`config.mk`:
```
export PLATFORM = asap7
export DESIGN_NAME = vmem_arbiter
export DESIGN_NICKNAME = d
export VERILOG_FILES = /design/src/rtl/vmem_arbiter.sv
export SDC_FILE = /design/constraint.sdc
export NUM_CORES = 1
export LEC_CHECK = 0
export ABC_CLOCK_PERIOD_IN_PS = 1459
export BUFFER_PORTS_ARGS = -buffer_cell BUFx2_ASAP7_75t_R
export CORE_UTILIZATION = 38
export CORNER = WC
export DETAILED_ROUTE_END_ITERATION = 8
export PLACE_DENSITY = 0.65
export SYNTH_ARGS = -nofsm -noshare
export SYNTH_HDL_FRONTEND = slang
export SYNTH_SLANG_ARGS = --single-unit
```
`constraint.sdc`:
```
# times in ps, capacitances in fF
create_clock -name clk -period 1459 [get_ports clk]
set_clock_uncertainty 10 [all_clocks]
set_input_delay 72.95 -clock clk [delete_from_list [all_inputs] [get_ports clk]]
set_output_delay 72.95 -clock clk [all_outputs]
set_load 0.5 [all_outputs]
```
`src/rtl/vmem_arbiter.sv`:
```
// rtl/vmem_arbiter.sv - single-port video memory arbiter; clear engine enabled by VMEM_ARBITER_CLEAR_EN
module vmem_arbiter #(
  parameter int H_MAX      = 640,
  parameter int V_MAX      = 480,
  parameter int FIFO_DEPTH = 4
) (
  input  logic        clk,
  input  logic        resetn,
  input  logic        vga_req,
  input  logic [9:0]  vga_h,
  input  logic [8:0]  vga_v,
  output logic [23:0] vga_rdata,
  output logic        vga_rvalid,
  input  logic        wr_valid,
  output logic        wr_ready,
  input  logic [9:0]  wr_h,
  input  logic [8:0]  wr_v,
  input  logic [23:0] wr_data,
  output logic        wr_drop,
  input  logic        clr_start,
  input  logic [23:0] clr_color,
  output logic        clr_busy,
  output logic        mem_en,
  output logic        mem_we,
  output logic [18:0] mem_addr,
  output logic [23:0] mem_wdata,
  input  logic [23:0] mem_rdata
);

  localparam int PW = (FIFO_DEPTH > 1) ? $clog2(FIFO_DEPTH) : 1;
  localparam int CW = PW + 1;
  localparam int EW = 43;
  localparam logic [9:0]    H_LIM   = 10'(H_MAX);
  localparam logic [8:0]    V_LIM   = 9'(V_MAX);
  localparam logic [CW-1:0] DEPTH_C = CW'(FIFO_DEPTH);

  // FIFO entry layout: {h[9:0], v[8:0], data[23:0]}; the top 19 bits double as the memory address
  logic [EW-1:0] fifo_q [FIFO_DEPTH];
  logic [EW-1:0] fifo_d [FIFO_DEPTH];
  logic [PW-1:0] wptr_q, wptr_d, rptr_q, rptr_d;
  logic [CW-1:0] count_q, count_d;
  logic          rdy_en_q, rdy_en_d;
  logic          wr_drop_q, wr_drop_d;
  logic          mem_en_q, mem_en_d, mem_we_q, mem_we_d;
  logic [18:0]   mem_addr_q, mem_addr_d;
  logic [23:0]   mem_wdata_q, mem_wdata_d;
  logic          rd_pend_q, rd_pend_d;
  logic          vga_rvalid_q, vga_rvalid_d;
  logic [23:0]   vga_rdata_q, vga_rdata_d;
  logic          push, push_ok, in_range, pop;
  logic [EW-1:0] head;

`ifdef VMEM_ARBITER_CLEAR_EN
  typedef enum logic {S_IDLE, S_CLEAR} state_t;
  state_t      state_q, state_d;
  logic [9:0]  clr_h_q, clr_h_d;
  logic [8:0]  clr_v_q, clr_v_d;
  logic [23:0] clr_color_q, clr_color_d;
  logic        clr_busy_q, clr_busy_d;
  assign clr_busy = clr_busy_q;
`else
  logic unused_clr;
  assign unused_clr = ^{clr_start, clr_color};
  assign clr_busy   = 1'b0;
`endif

  // rdy_en keeps wr_ready low until the first edge after reset release
  assign wr_ready   = rdy_en_q & (count_q < DEPTH_C);
  assign wr_drop    = wr_drop_q;
  assign mem_en     = mem_en_q;
  assign mem_we     = mem_we_q;
  assign mem_addr   = mem_addr_q;
  assign mem_wdata  = mem_wdata_q;
  assign vga_rvalid = vga_rvalid_q;
  assign vga_rdata  = vga_rdata_q;

  // Next-state: port grant (VGA > clear > FIFO head), read-return pipeline, FIFO bookkeeping
  always_comb begin
    fifo_d       = fifo_q;
    wptr_d       = wptr_q;
    rptr_d       = rptr_q;
    rdy_en_d     = 1'b1;
    mem_en_d     = 1'b0;
    mem_we_d     = 1'b0;
    mem_addr_d   = mem_addr_q;
    mem_wdata_d  = mem_wdata_q;
    // a read on the port this cycle returns data next cycle; capture it then
    rd_pend_d    = mem_en_q & ~mem_we_q;
    vga_rvalid_d = rd_pend_q;
    vga_rdata_d  = rd_pend_q ? mem_rdata : vga_rdata_q;
    push         = wr_valid & wr_ready;
    in_range     = (wr_h < H_LIM) && (wr_v < V_LIM);
    push_ok      = push & in_range;
    wr_drop_d    = push & ~in_range;
    head         = fifo_q[rptr_q];
    pop          = 1'b0;
`ifdef VMEM_ARBITER_CLEAR_EN
    state_d      = state_q;
    clr_h_d      = clr_h_q;
    clr_v_d      = clr_v_q;
    clr_color_d  = clr_color_q;
    clr_busy_d   = clr_busy_q;
`endif

    if (vga_req) begin
      mem_en_d   = 1'b1;
      mem_addr_d = {vga_h, vga_v};
    end
`ifdef VMEM_ARBITER_CLEAR_EN
    else if (state_q == S_CLEAR) begin
      mem_en_d    = 1'b1;
      mem_we_d    = 1'b1;
      mem_addr_d  = {clr_h_q, clr_v_q};
      mem_wdata_d = clr_color_q;
      if (clr_h_q == H_LIM - 10'd1) begin
        clr_h_d = 10'd0;
        if (clr_v_q == V_LIM - 9'd1) begin
          clr_v_d    = 9'd0;
          state_d    = S_IDLE;
          clr_busy_d = 1'b0;
        end else begin
          clr_v_d = clr_v_q + 9'd1;
        end
      end else begin
        clr_h_d = clr_h_q + 10'd1;
      end
    end
`endif
    else if (count_q != '0) begin
      pop         = 1'b1;
      mem_en_d    = 1'b1;
      mem_we_d    = 1'b1;
      mem_addr_d  = head[42:24];
      mem_wdata_d = head[23:0];
      rptr_d      = rptr_q + PW'(1);
    end

`ifdef VMEM_ARBITER_CLEAR_EN
    if (state_q == S_IDLE && clr_start) begin
      state_d     = S_CLEAR;
      clr_color_d = clr_color;
      clr_h_d     = 10'd0;
      clr_v_d     = 9'd0;
      clr_busy_d  = 1'b1;
    end
`endif

    if (push_ok) begin
      fifo_d[wptr_q] = {wr_h, wr_v, wr_data};
      wptr_d         = wptr_q + PW'(1);
    end
    count_d = count_q + CW'(push_ok) - CW'(pop);
  end

  // State registers; reset aborts any clear and flushes the FIFO at once
  always_ff @(posedge clk or negedge resetn) begin
    if (!resetn) begin
      for (int i = 0; i < FIFO_DEPTH; i++) fifo_q[i] <= '0;
      wptr_q       <= '0;
      rptr_q       <= '0;
      count_q      <= '0;
      rdy_en_q     <= 1'b0;
      wr_drop_q    <= 1'b0;
      mem_en_q     <= 1'b0;
      mem_we_q     <= 1'b0;
      mem_addr_q   <= '0;
      mem_wdata_q  <= '0;
      rd_pend_q    <= 1'b0;
      vga_rvalid_q <= 1'b0;
      vga_rdata_q  <= '0;
`ifdef VMEM_ARBITER_CLEAR_EN
      state_q      <= S_IDLE;
      clr_h_q      <= '0;
      clr_v_q      <= '0;
      clr_color_q  <= '0;
      clr_busy_q   <= 1'b0;
`endif
    end else begin
      for (int i = 0; i < FIFO_DEPTH; i++) fifo_q[i] <= fifo_d[i];
      wptr_q       <= wptr_d;
      rptr_q       <= rptr_d;
      count_q      <= count_d;
      rdy_en_q     <= rdy_en_d;
      wr_drop_q    <= wr_drop_d;
      mem_en_q     <= mem_en_d;
      mem_we_q     <= mem_we_d;
      mem_addr_q   <= mem_addr_d;
      mem_wdata_q  <= mem_wdata_d;
      rd_pend_q    <= rd_pend_d;
      vga_rvalid_q <= vga_rvalid_d;
      vga_rdata_q  <= vga_rdata_d;
`ifdef VMEM_ARBITER_CLEAR_EN
      state_q      <= state_d;
      clr_h_q      <= clr_h_d;
      clr_v_q      <= clr_v_d;
      clr_color_q  <= clr_color_d;
      clr_busy_q   <= clr_busy_d;
`endif
    end
  end

endmodule

```
==> results of run 1 <==
## registers in the layout, summed over array words and instances, names as in the netlist
signal	count
mem_we	1
count_q	3
mem_en	1
mem_addr	19
vga_rvalid	1
vga_rdata	24
wptr_q	2
wr_drop	1
rd_pend_q	1
rptr_q	2
mem_wdata	24
rdy_en_q	1
fifo_q	172
## critical path: stages, from the launching register on
cell and delay [ps]:
DFFASRHQNx1_ASAP7_75t_R 106, AND3x1_ASAP7_75t_R 46, BUFx2_ASAP7_75t_R 75, OR2x2_ASAP7_75t_R 132
INVx2_ASAP7_75t_R 133, NAND2x1_ASAP7_75t_R 67, FAx1_ASAP7_75t_R 50, MAJx2_ASAP7_75t_R 55
INVx1_ASAP7_75t_R 14
## where the power goes
part	leakage (nW)	switching [mW]	internal (mW)	total, mW
Combinational	1070	0.163	0.177	0.342
Clock	133	0.0584	0.0662	0.125
Sequential	679	0.0538	0.277	0.332
Total	1880	0.276	0.520	0.798
## routing by layer
layer  track usage, %  share of wire, %
M7                  0                 0
M4              1.556               9.2
M2              22.29                39
M5              1.801               2.7
M3              17.36                49
M6                  0                 0
## synth_stat cells
cell	number	area, sq um
DFFASRHQNx1_ASAP7_75t_R	252	95.53
OA21x2_ASAP7_75t_R	201	20.51
OAI21x1_ASAP7_75t_R	173	20.18
INVx1_ASAP7_75t_R	135	5.905
NAND2x1_ASAP7_75t_R	90	7.873
BUFx2_ASAP7_75t_R	84	6.124
OA211x2_ASAP7_75t_R	57	6.648
AND2x2_ASAP7_75t_R	41	3.587
BUFx3_ASAP7_75t_R	32	2.799
OR3x1_ASAP7_75t_R	28	2.449
AO21x1_ASAP7_75t_R	24	2.100
AO32x1_ASAP7_75t_R	19	2.216
AND4x1_ASAP7_75t_R	16	1.633
AO221x1_ASAP7_75t_R	15	2.187
AOI21x1_ASAP7_75t_R	15	1.750
BUFx4f_ASAP7_75t_R	9	1.050
OR2x2_ASAP7_75t_R	7	0.6124
XNOR2x2_ASAP7_75t_R	4	0.6415
NOR2x1_ASAP7_75t_R	3	0.2624
AND3x1_ASAP7_75t_R	1	0.08748
FAx1_ASAP7_75t_R	1	0.2041
INVx2_ASAP7_75t_R	1	0.05832
MAJx2_ASAP7_75t_R	1	0.1312
OR5x1_ASAP7_75t_R	1	0.1166
TIEHIx1_ASAP7_75t_R	1	0.04374
TIELOx1_ASAP7_75t_R	1	0.04374
XOR2x2_ASAP7_75t_R	1	0.1604
## final timing paths
kind                                endpoint  slack (ps)  cells after the start
worst max-delay path              count_q[2]         738                      8
worst min-delay path              fifo_q[79]           4                      3
worst max register to register    count_q[2]         738                      8
worst min register to register     rd_pend_q          82                      1
max in group asynchronous       vga_rdata[8]        1087                      5
min in group clk                 mem_addr[0]           5                      3
## what timing repair did
action,CTS,global route
setup buffers,0,0
hold endpoints to repair,282,0
hold buffers,95,0
## metrics by stage
stage          hold slack, ps  power, mW  utilization (%)  std cells
6_report                3.850     0.7978            45.18       1806
5_1_grt               0.09431     0.8296            45.18       1806
4_1_cts                 1.514     0.8019            45.18       1806
3_5_place_dp            89.81     0.6752            42.42       1683
3_3_place_gp            89.32     0.6706            42.42       1683
2_1_floorplan           34.70     0.6198                -       1465
## cell usage in the layout, fill, tap and decap left out, drive strengths merged
master and instances:
AND2 41, AND3 1, AND4 16, AO21 24, AO221 15, AO32 19, AOI21 15, BUF 299
DFFASRHQN 252, FA 1, INV 141, MAJ 1, NAND2 90, NOR2 3, OA21 201, OA211 57
OAI21 173, OR2 7, OR3 28, OR5 1, TIEHI 253, TIELO 1, XNOR2 4, XOR2 1
## layout make-up
cell class	instances	area (sq um)	area share (%)
sequential	252	95.53	43.88
multi-input combinational	698	73.35	33.69
timing repair buffer	276	20.60	9.463
tie	254	11.11	5.103
inverter	136	6.022	2.766
clock buffer	23	5.788	2.659
tap	162	4.724	2.170
clock inverter	5	0.5832	0.2679
## cell families (layout without fill, tap and decap cells)
family                     after synthesis  count (layout)  synth area share [%]
xor gates and xnor gates                 5               5                0.4337
AOI/OAI and AO/OA                      504             504                 30.07
and+or+nand+nor                        187             187                 8.989
other                                    2             254               0.04731
adders and majority gates                2               2                0.1814
buffers and inverters                  261             440                 8.619
DFF                                    252             252                 51.66
==> load_flow_metrics.sql, run 1 <==
INSERT INTO impl_metrics (metric_group, metric, value, unit) VALUES
('die', 'start_util', '38.37', '%'),
('setup_path', 'cp-start-kind', 'flip-flop', ''),
('yosys', 'ys_seq_elements', '252', ''),
('pwr', 'ir_drop', '1938', 'uV'),
('setup_path', 'maximum_fanout_along_the_worst_path', '27', ''),
('detailed_routing', 'detail_route.wirelength', '4227', 'um'),
('die', 'design.die.area', '578.8', 'sq um'),
('detailed_routing', 'first_pass_iters', '4', ''),
('layout', 'insertedDiodeCount', '0', ''),
('layout', 'fraction_of_final_layout_cells_with_drive_strength_greater_than_1', '37.65', '%'),
('global_route', 'first_global_vias', '11732', ''),
('setup_path', 'cp_data_arrival_time', '804', 'ps'),
('die', 'io_pins', '188', ''),
('timing', 'clock.fmax', '1387', 'MHz'),
('detailed_routing', 'route.layer.m2.wl', '1669', 'um'),
('clock_network', 'cts_tree', 'built', ''),
('clock_network', 'post_cts_resized', '0', ''),
('setup_path', 'critical_setup_path_kind', 'flip-flop to flip-flop', ''),
('layout', 'fin_area', '217.7', 'sq um'),
('clock_network', 'cts_max_path_buffers', '3', ''),
('clock_network', 'clk_latency', '122', 'ps'),
('timing', 'grt_setup_unrepaired', 'no', ''),
('yosys', 'synthesis.area', '184.9', 'sq um'),
('timing', 'final.setup.tns', '0', 'ps'),
('layout', 'areaGrowthSynthToFinish', '17.74', '%'),
('setup_path', 'critical_path.startpoint', 'count_q[1]', ''),
('place', 'dp_wirelength', '2563', 'um'),
('timing', 'total_of_endpoints_with_negative_setup_slack_in_the_final_report', '0', ''),
('yosys', 'synth_cell_types', '27', ''),
('timing', 'slew_violations', '0', ''),
('detailed_routing', 'route.vias.total', '12934', ''),
('outcome', 'run_status', 'completed', ''),
('timing', 'finalCriticalPeriod', '721.1', 'ps'),
('clock_network', 'cts-buffers-inserted', '16', ''),
('die', 'rows', '81', ''),
('place', 'number_of_buffers_inserted_by_port_buffering', '161', ''),
('detailed_routing', 'detailroute.wirelength.m3', '2052', 'um'),
('die', 'fp.coreArea', '481.8', 'sq um'),
('global_route', 'grtUsageTotal', '8.758', '%'),
('detailed_routing', 'number_of_design_rule_violations_left_after_detail_routing', '0', ''),
('detailed_routing', 'post_drt_wl_per_cell', '2.341', 'um'),
('clock_network', 'cts.sinks', '252', ''),
('clock_network', 'clkTransAtPathRegs', '24', 'ps'),
('timing', 'layout_setup_ws', '737.9', 'ps'),
('timing', 'final-hold-violation-count', '0', ''),
('yosys', 'yosysWarningCount', '1', ''),
('place', 'post_dp_cell_area', '204.4', 'sq um'),
('clock_network', 'clock_tree.root_cell', 'BUFx8_ASAP7_75t_R', ''),
('place', 'place_congestion', '0.5337', ''),
('detailed_routing', 'routed-wl-m4', '390', 'um'),
('detailed_routing', 'vias_per_cell', '7.162', ''),
('yosys', 'synth_seq_area_share', '51.66', '%'),
('run', 'maxCapViolations', '0', ''),
('layout', 'filler_cell_count', '2349', ''),
('clock_network', 'cts-htree-levels', '1', ''),
('worst_hold_path', 'hp-class', 'primary input to asynchronous set/reset pin', ''),
('yosys', 'count_of_mapped_cells_out_of_synthesis', '1213', ''),
('timing', 'relative_slew_slack', '17.38', '%'),
('setup_path', 'rr_startpoint', 'count_q[1]', ''),
('global_route', 'pin_count_of_the_biggest_net_entering_global_routing', '73', ''),
('global_route', 'grt_pass1_wl', '6600', 'um'),
('pwr', 'power_density', '3665', 'nW/um^2'),
('yosys', 'synthesis.area_per_instance', '0.1524', 'sq um'),
('timing', 'final_period_utilization', '49.43', '%'),
('setup_path', 'critical_path.endpoint_type', 'flip-flop', ''),
('detailed_routing', 'route.antenna.remaining_nets', '0', ''),
('die', 'die_h', '24.06', 'um'),
('setup_path', 'worst-endpoint-required', '1542', 'ps'),
('timing', 'worst_slew_pin_slew', '264.4', 'ps'),
('place', 'dp_slack', '722.3', 'ps'),
('detailed_routing', 'drt_first_iter_violations', '359', ''),
('global_route', 'grt_overflow', '0', ''),
('layout', 'finalNetCount', '1750', ''),
('die', 'die_w', '24.06', 'um'),
('pwr', 'total_leakage_power', '1879', 'nW');
Note: power is estimated with default switching activity, not from simulation.
==> run 2: changes to the inputs <==
- ABC_CLOCK_PERIOD_IN_PS: 1459 -> 650
- PLACE_DENSITY: 0.65 -> 0.67
- clock period: 1459 -> 650 ps (I/O delays scaled with it)
==> load_flow_metrics.sql, run 2 (same netlist as run 1, synthesis figures left out) <==
INSERT INTO impl_metrics (metric_group, metric, value, unit) VALUES
('clock_network', 'cts-htree-levels', '1', ''),
('place', 'post_dp_cell_area', '205.4', 'sq um'),
('layout', 'fin_area', '233.3', 'sq um'),
('die', 'rows', '81', ''),
('pwr', 'total_power', '1.855', 'mW'),
('clock_network', 'cts-buffers-inserted', '16', ''),
('setup_path', 'critical_path.endpoint_type', 'flip-flop', ''),
('timing', 'total_of_endpoints_with_negative_setup_slack_in_the_final_report', '0', ''),
('global_route', 'globalRoutem2Util', '21.84', '%'),
('global_route', 'groute.layer.m4.usage', '1.603', '%'),
('setup_path', 'r2r-end', 'fifo_q[11]', ''),
('clock_network', 'cts_tree', 'built', ''),
('setup_path', 'worst-endpoint-required', '726', 'ps'),
('layout', 'fraction_of_final_layout_cells_with_drive_strength_greater_than_1', '44.47', '%'),
('clock_network', 'clock_tree.root_cell', 'BUFx8_ASAP7_75t_R', ''),
('worst_hold_path', 'timing.hold.worst.start', 'mem_rdata[4]', ''),
('timing', 'finalCriticalPeriod', '575.0', 'ps'),
('setup_path', 'maximum_fanout_along_the_worst_path', '64', ''),
('clock_network', 'clk_latency', '124', 'ps'),
('timing', 'final_period_utilization', '88.45', '%'),
('timing', 'worst_slew_pin_slew', '320.5', 'ps'),
('detailed_routing', 'route.vias.total', '13831', ''),
('clock_network', 'cts_max_path_buffers', '3', ''),
('place', 'place_congestion', '0.5279', ''),
('global_route', 'grt_overflow', '0', ''),
('detailed_routing', 'drt_first_iter_violations', '247', ''),
('detailed_routing', 'vias_per_cell', '6.888', ''),
('clock_network', 'cts_setup_buffers', '0', ''),
('layout', 'finalNetCount', '1952', ''),
('timing', 'slew_violations', '3', ''),
('timing', 'grt_setup_unrepaired', 'no', ''),
('die', 'die_h', '24.06', 'um'),
('timing', 'final.setup.tns', '0', 'ps'),
('outcome', 'violations', 'slew limit', ''),
('timing', 'clock.fmax', '1739', 'MHz'),
('timing', 'layout_setup_ws', '75.04', 'ps'),
('layout', 'areaGrowthSynthToFinish', '26.15', '%'),
('die', 'fp.coreArea', '481.8', 'sq um'),
('layout', 'layout_common_cells', 'BUFx2_ASAP7_75t_R (461), TIEHIx1_ASAP7_75t_R (253), DFFASRHQNx1_ASAP7_75t_R (252), OA21x2_ASAP7_75t_R (201), OAI21x1_ASAP7_75t_R (173)', ''),
('global_route', 'grtUsageTotal', '9.052', '%'),
('die', 'start_util', '38.37', '%'),
('setup_path', 'cp-start-kind', 'flip-flop', ''),
('global_route', 'first_global_vias', '12818', ''),
('layout', 'insertedDiodeCount', '0', ''),
('pwr', 'ir_drop', '4304', 'uV'),
('detailed_routing', 'route.antenna.remaining_nets', '0', ''),
('pwr', 'total_leakage_power', '2094', 'nW'),
('worst_hold_path', 'worst_hold_path.endpoint', 'vga_rdata[4]', ''),
('setup_path', 'critical_setup_path_kind', 'flip-flop to flip-flop', ''),
('layout', 'filler_cell_count', '2393', ''),
('detailed_routing', 'number_of_design_rule_violations_left_after_detail_routing', '0', ''),
('detailed_routing', 'first_pass_iters', '4', ''),
('outcome', 'run_status', 'finished, violations left', ''),
('clock_network', 'clkTransAtPathRegs', '23', 'ps'),
('detailed_routing', 'post_drt_wl_per_cell', '2.167', 'um'),
('clock_network', 'cts.sinks', '252', ''),
('setup_path', 'cp_data_arrival_time', '651', 'ps'),
('setup_path', 'timing.reg2reg.setup_slack', '75', 'ps'),
('detailed_routing', 'detail_route.wirelength', '4352', 'um'),
('global_route', 'globalRoute.busiestLayer', 'M2', ''),
('die', 'design.die.area', '578.8', 'sq um'),
('die', 'die_w', '24.06', 'um'),
('die', 'io_pins', '188', ''),
('place', 'dp_wirelength', '2546', 'um'),
('global_route', 'grt_pass1_wl', '6857', 'um'),
('layout', 'register_with_the_most_flip_flops', 'fifo_q', ''),
('place', 'dp_slack', '114.2', 'ps'),
('setup_path', 'worst_r2r_path_depth', '6', ''),
('worst_hold_path', 'hp-class', 'primary input to flip-flop', ''),
('global_route', 'pin_count_of_the_biggest_net_entering_global_routing', '85', ''),
('worst_hold_path', 'hold-path-cell-count', '5', ''),
('global_route', 'grt_util_m3', '18.97', '%'),
('run', 'maxCapViolations', '0', ''),
('timing', 'final-hold-violation-count', '0', ''),
('clock_network', 'cts_hold_repair.buffers', '287', ''),
('setup_path', 'rr_startpoint', 'count_q[2]', ''),
('layout', 'largest_reg_flops', '172', ''),
('timing', 'relative_slew_slack', '-0.1443', '%'),
('place', 'number_of_buffers_inserted_by_port_buffering', '161', ''),
('layout', 'layout.cells.most_common', 'BUFx2_ASAP7_75t_R', ''),
('pwr', 'power_density', '7953', 'nW/um^2');
-- run 2: cell type report --
| type | instances | area, sq um | area share (%) |
|---|---|---|---|
| Sequential cell | 252 | 95.53 | 40.95 |
| Multi-Input combinational cell | 698 | 73.35 | 31.45 |
| Timing Repair Buffer | 478 | 35.85 | 15.37 |
| Tie cell | 254 | 11.11 | 4.763 |
| Clock buffer | 24 | 6.094 | 2.613 |
| Inverter | 136 | 6.022 | 2.581 |
| Tap cell | 162 | 4.724 | 2.025 |
| Clock inverter | 4 | 0.5832 | 0.2500 |
-- run 2: critical path, cell delays in order, from the launching register on --
cell and delay (ps):
DFFASRHQNx1_ASAP7_75t_R 97, INVx1_ASAP7_75t_R 28, OR5x1_ASAP7_75t_R 116, BUFx5_ASAP7_75t_R 102, OAI21x1_ASAP7_75t_R 52, OA21x2_ASAP7_75t_R 43
BUFx2_ASAP7_75t_R 26
-- run 2: how the worst max path moves through the flow --
stage               start    endpoint  slack (ps)  depth (start not counted)
2_1_floorplan  count_q[1]  count_q[2]         129                         10
3_3_place_gp   count_q[1]   rptr_q[1]         117                          5
3_5_place_dp   count_q[1]   rptr_q[1]         114                          5
4_1_cts        count_q[2]  fifo_q[11]          98                          6
5_1_grt        count_q[2]  fifo_q[11]          69                          6
6_report       count_q[2]  fifo_q[11]          75                          6
-- run 2: routing by layer --
| layer | wire [um] | up-vias |
|---|---|---|
| M7 | 0 | - |
| M6 | 0 | 0 |
| M5 | 113 | 0 |
| M4 | 420 | 101 |
| M3 | 2187 | 802 |
| M2 | 1631 | 7860 |
| M1 | - | 5068 |
-- run 2: per-stage QoR --
| stage | hold slack (ps) | util, % | cells |
|---|---|---|---|
| final | 8.755 | 48.41 | 2008 |
| after global routing | 4.291 | 48.41 | 2008 |
| after CTS | 0.1329 | 48.38 | 2006 |
| after detailed placement | 55.52 | 42.63 | 1691 |
| after global placement | 54.52 | 42.63 | 1691 |
| after floorplan | -5.748 | - | 1465 |
-- run 2: report_power, final --
part           total [mW]  internal, mW  switching, mW
clock network       0.285         0.155          0.130
logic               0.830         0.443          0.386
registers           0.740         0.622          0.118
==> run 3: changes to the inputs <==
- CORE_ASPECT_RATIO: unset -> 0.6
==> load_flow_metrics.sql, run 3 (same netlist as run 1, synthesis figures left out) <==
INSERT INTO impl_metrics (metric_group, metric, value, unit) VALUES
('pwr', 'power.share.sequential', '40.5', '%'),
('clock_network', 'cts_setup_buffers', '0', ''),
('setup_path', 'rr_startpoint', 'count_q[2]', ''),
('layout', 'fraction_of_final_layout_cells_with_drive_strength_greater_than_1', '44.36', '%'),
('clock_network', 'clk_latency', '122', 'ps'),
('clock_network', 'cts_hold_repair.buffers', '290', ''),
('timing', 'slew_violations', '0', ''),
('timing', 'clock.fmax', '1723', 'MHz'),
('die', 'die_h', '19.09', 'um'),
('timing', 'relative_slew_slack', '20.22', '%'),
('worst_hold_path', 'hp-class', 'primary input to flip-flop', ''),
('clock_network', 'cts-htree-levels', '1', ''),
('detailed_routing', 'detailroute.wirelength.m3', '2119', 'um'),
('pwr', 'p_comb_share', '45.5', '%'),
('pwr', 'sw_frac_of_total', '34.69', '%'),
('pwr', 'total_power', '1.826', 'mW'),
('layout', 'finalNetCount', '1952', ''),
('setup_path', 'timing.reg2reg.setup_slack', '70', 'ps'),
('layout', 'insertedDiodeCount', '0', ''),
('die', 'design.die.area', '581.7', 'sq um'),
('global_route', 'pin_count_of_the_biggest_net_entering_global_routing', '74', ''),
('setup_path', 'path_cells', 'INVx1, OR5x1, BUFx2, BUFx5, OAI21x1, OA21x2, BUFx2', ''),
('setup_path', 'maximum_fanout_along_the_worst_path', '47', ''),
('detailed_routing', 'maxUsedRoutingLayer', 'M5', ''),
('setup_path', 'cp-start-kind', 'flip-flop', ''),
('worst_hold_path', 'hold-path-cell-count', '3', ''),
('timing', 'layout_setup_ws', '69.52', 'ps'),
('clock_network', 'cts.sinks', '252', ''),
('pwr', 'total_leakage_power', '2071', 'nW'),
('setup_path', 'critPathMaxStageDelay', '115', 'ps'),
('detailed_routing', 'routed-wl-m4', '466', 'um'),
('setup_path', 'critical_path.endpoint_type', 'flip-flop', ''),
('clock_network', 'cts_max_path_buffers', '3', ''),
('setup_path', 'worst-endpoint-required', '730', 'ps'),
('worst_hold_path', 'timing.hold.worst.start', 'vga_req', ''),
('detailed_routing', 'first_pass_iters', '4', ''),
('layout', 'largest_reg_flops', '172', ''),
('layout', 'layout_common_cells', 'BUFx2_ASAP7_75t_R (459), TIEHIx1_ASAP7_75t_R (253), DFFASRHQNx1_ASAP7_75t_R (252), OA21x2_ASAP7_75t_R (201), OAI21x1_ASAP7_75t_R (173)', ''),
('timing', 'final-hold-violation-count', '0', ''),
('setup_path', 'critical_path.most_common_cell', 'BUFx2_ASAP7_75t_R', ''),
('timing', 'final_period_utilization', '89.31', '%'),
('die', 'start_util', '38.89', '%'),
('clock_network', 'clkTransAtPathRegs', '25', 'ps'),
('layout', 'layout.cells.most_common', 'BUFx2_ASAP7_75t_R', ''),
('detailed_routing', 'number_of_design_rule_violations_left_after_detail_routing', '0', ''),
('timing', 'finalCriticalPeriod', '580.5', 'ps'),
('detailed_routing', 'route.layer.m2.wl', '1680', 'um'),
('global_route', 'grt_pass1_wl', '6850', 'um'),
('detailed_routing', 'post_drt_wl_per_cell', '2.195', 'um'),
('setup_path', 'worst_r2r_path_depth', '7', ''),
('die', 'io_pins', '188', ''),
('timing', 'total_of_endpoints_with_negative_setup_slack_in_the_final_report', '0', ''),
('worst_hold_path', 'worst_hold_path.endpoint', 'mem_addr[11]', ''),
('global_route', 'grt_overflow', '0', ''),
('setup_path', 'cp_data_arrival_time', '660', 'ps'),
('setup_path', 'critPathSlowestCell', 'OR5x1_ASAP7_75t_R', ''),
('outcome', 'run_status', 'completed', ''),
('detailed_routing', 'route.antenna.remaining_nets', '0', ''),
('setup_path', 'path_delay_family', 'buffers and inverters', ''),
('pwr', 'total_net_switching_power', '633.5', 'uW'),
('place', 'number_of_buffers_inserted_by_port_buffering', '161', ''),
('die', 'fp.coreArea', '475.5', 'sq um'),
('detailed_routing', 'vias_per_cell', '6.960', ''),
('setup_path', 'r2r-end', 'fifo_q[93]', ''),
('detailed_routing', 'route.vias.total', '13920', ''),
('global_route', 'first_global_vias', '12751', ''),
('global_route', 'grtUsageTotal', '9.012', '%'),
('pwr', 'ir_drop', '4334', 'uV'),
('run', 'maxCapViolations', '0', ''),
('timing', 'final.setup.tns', '0', 'ps'),
('setup_path', 'critical_setup_path_kind', 'flip-flop to flip-flop', ''),
('pwr', 'p_clk_share', '14.0', '%'),
('place', 'place_congestion', '0.5489', ''),
('pwr', 'total_internal_power', '1.191', 'mW'),
('clock_network', 'cts_tree', 'built', ''),
('clock_network', 'cts-buffers-inserted', '15', ''),
('timing', 'grt_setup_unrepaired', 'no', ''),
('die', 'rows', '62', ''),
('detailed_routing', 'detail_route.wirelength', '4390', 'um'),
('pwr', 'power_density', '7874', 'nW/um^2'),
('clock_network', 'clock_tree.root_cell', 'BUFx8_ASAP7_75t_R', ''),
('layout', 'register_with_the_most_flip_flops', 'fifo_q', ''),
('place', 'dp_wirelength', '2460', 'um'),
('detailed_routing', 'drt_first_iter_violations', '300', ''),
('setup_path', 'worstPathBufferInverterCount', '4', ''),
('die', 'die_w', '30.48', 'um'),
('timing', 'worst_slew_pin_slew', '255.3', 'ps'),
('place', 'dp_slack', '93.83', 'ps'),
('layout', 'areaGrowthSynthToFinish', '25.42', '%');
-- run 3: per-stage QoR --
| step | utilization (%) | cells | area (sq um) | hold WS [ps] |
|---|---|---|---|---|
| floorplan | - | 1465 | 195.9 | -5.748 |
| global placement | 43.15 | 1685 | 205.2 | 49.36 |
| detailed placement | 43.15 | 1685 | 205.2 | 49.62 |
| CTS | 48.77 | 2000 | 231.9 | 0.2334 |
| global route | 48.77 | 2000 | 231.9 | 2.732 |
| finish | 48.77 | 2000 | 231.9 | 5.062 |
-- run 3: worst max-delay path by stage --
stage / end / slack, ps / start / cells after the start
after floorplan: count_q[2] / 129 / count_q[1] / 10
after global placement: rptr_q[1] / 94 / count_q[1] / 5
after detailed placement: rptr_q[1] / 94 / count_q[1] / 5
after CTS: mem_wdata[21] / 89 / count_q[1] / 5
after global routing: fifo_q[93] / 58 / count_q[2] / 7
final: fifo_q[93] / 70 / count_q[2] / 7
-- run 3: cell type report --
| type | instances | area, sq um |
|---|---|---|
| tap | 156 | 4.549 |
| timing repair buffer | 479 | 35.88 |
| fill | 2361 | 243.6 |
| clock buffer | 17 | 4.753 |
| clock inverter | 8 | 0.7290 |
| tie | 254 | 11.11 |
| inverter | 136 | 6.007 |
| multi-input combinational | 698 | 73.35 |
| sequential | 252 | 95.53 |
-- run 3: power by group through the flow --
stage,registers [mW],clock network [mW],logic (mW)
after floorplan,0.737,0,0.652
after global placement,0.746,0,0.759
after detailed placement,0.748,0,0.766
after CTS,0.740,0.258,0.831
after global routing,0.749,0.268,0.877
final,0.740,0.255,0.832
-- run 3: per-layer routing --
metal  global-route usage (%)  vias up
M7                          0        -
M6                          0        0
M5                      1.546        0
M4                      1.852      116
M3                      18.16      889
M2                      22.44     7849
M1                          -     5066
-- run 3: worst register-to-register path, stage by stage (launching register included) --
cell and delay (ps):
DFFASRHQNx1_ASAP7_75t_R 97, INVx1_ASAP7_75t_R 28, OR5x1_ASAP7_75t_R 115, BUFx2_ASAP7_75t_R 65, BUFx5_ASAP7_75t_R 79, OAI21x1_ASAP7_75t_R 91, OA21x2_ASAP7_75t_R 40, BUFx2_ASAP7_75t_R 25
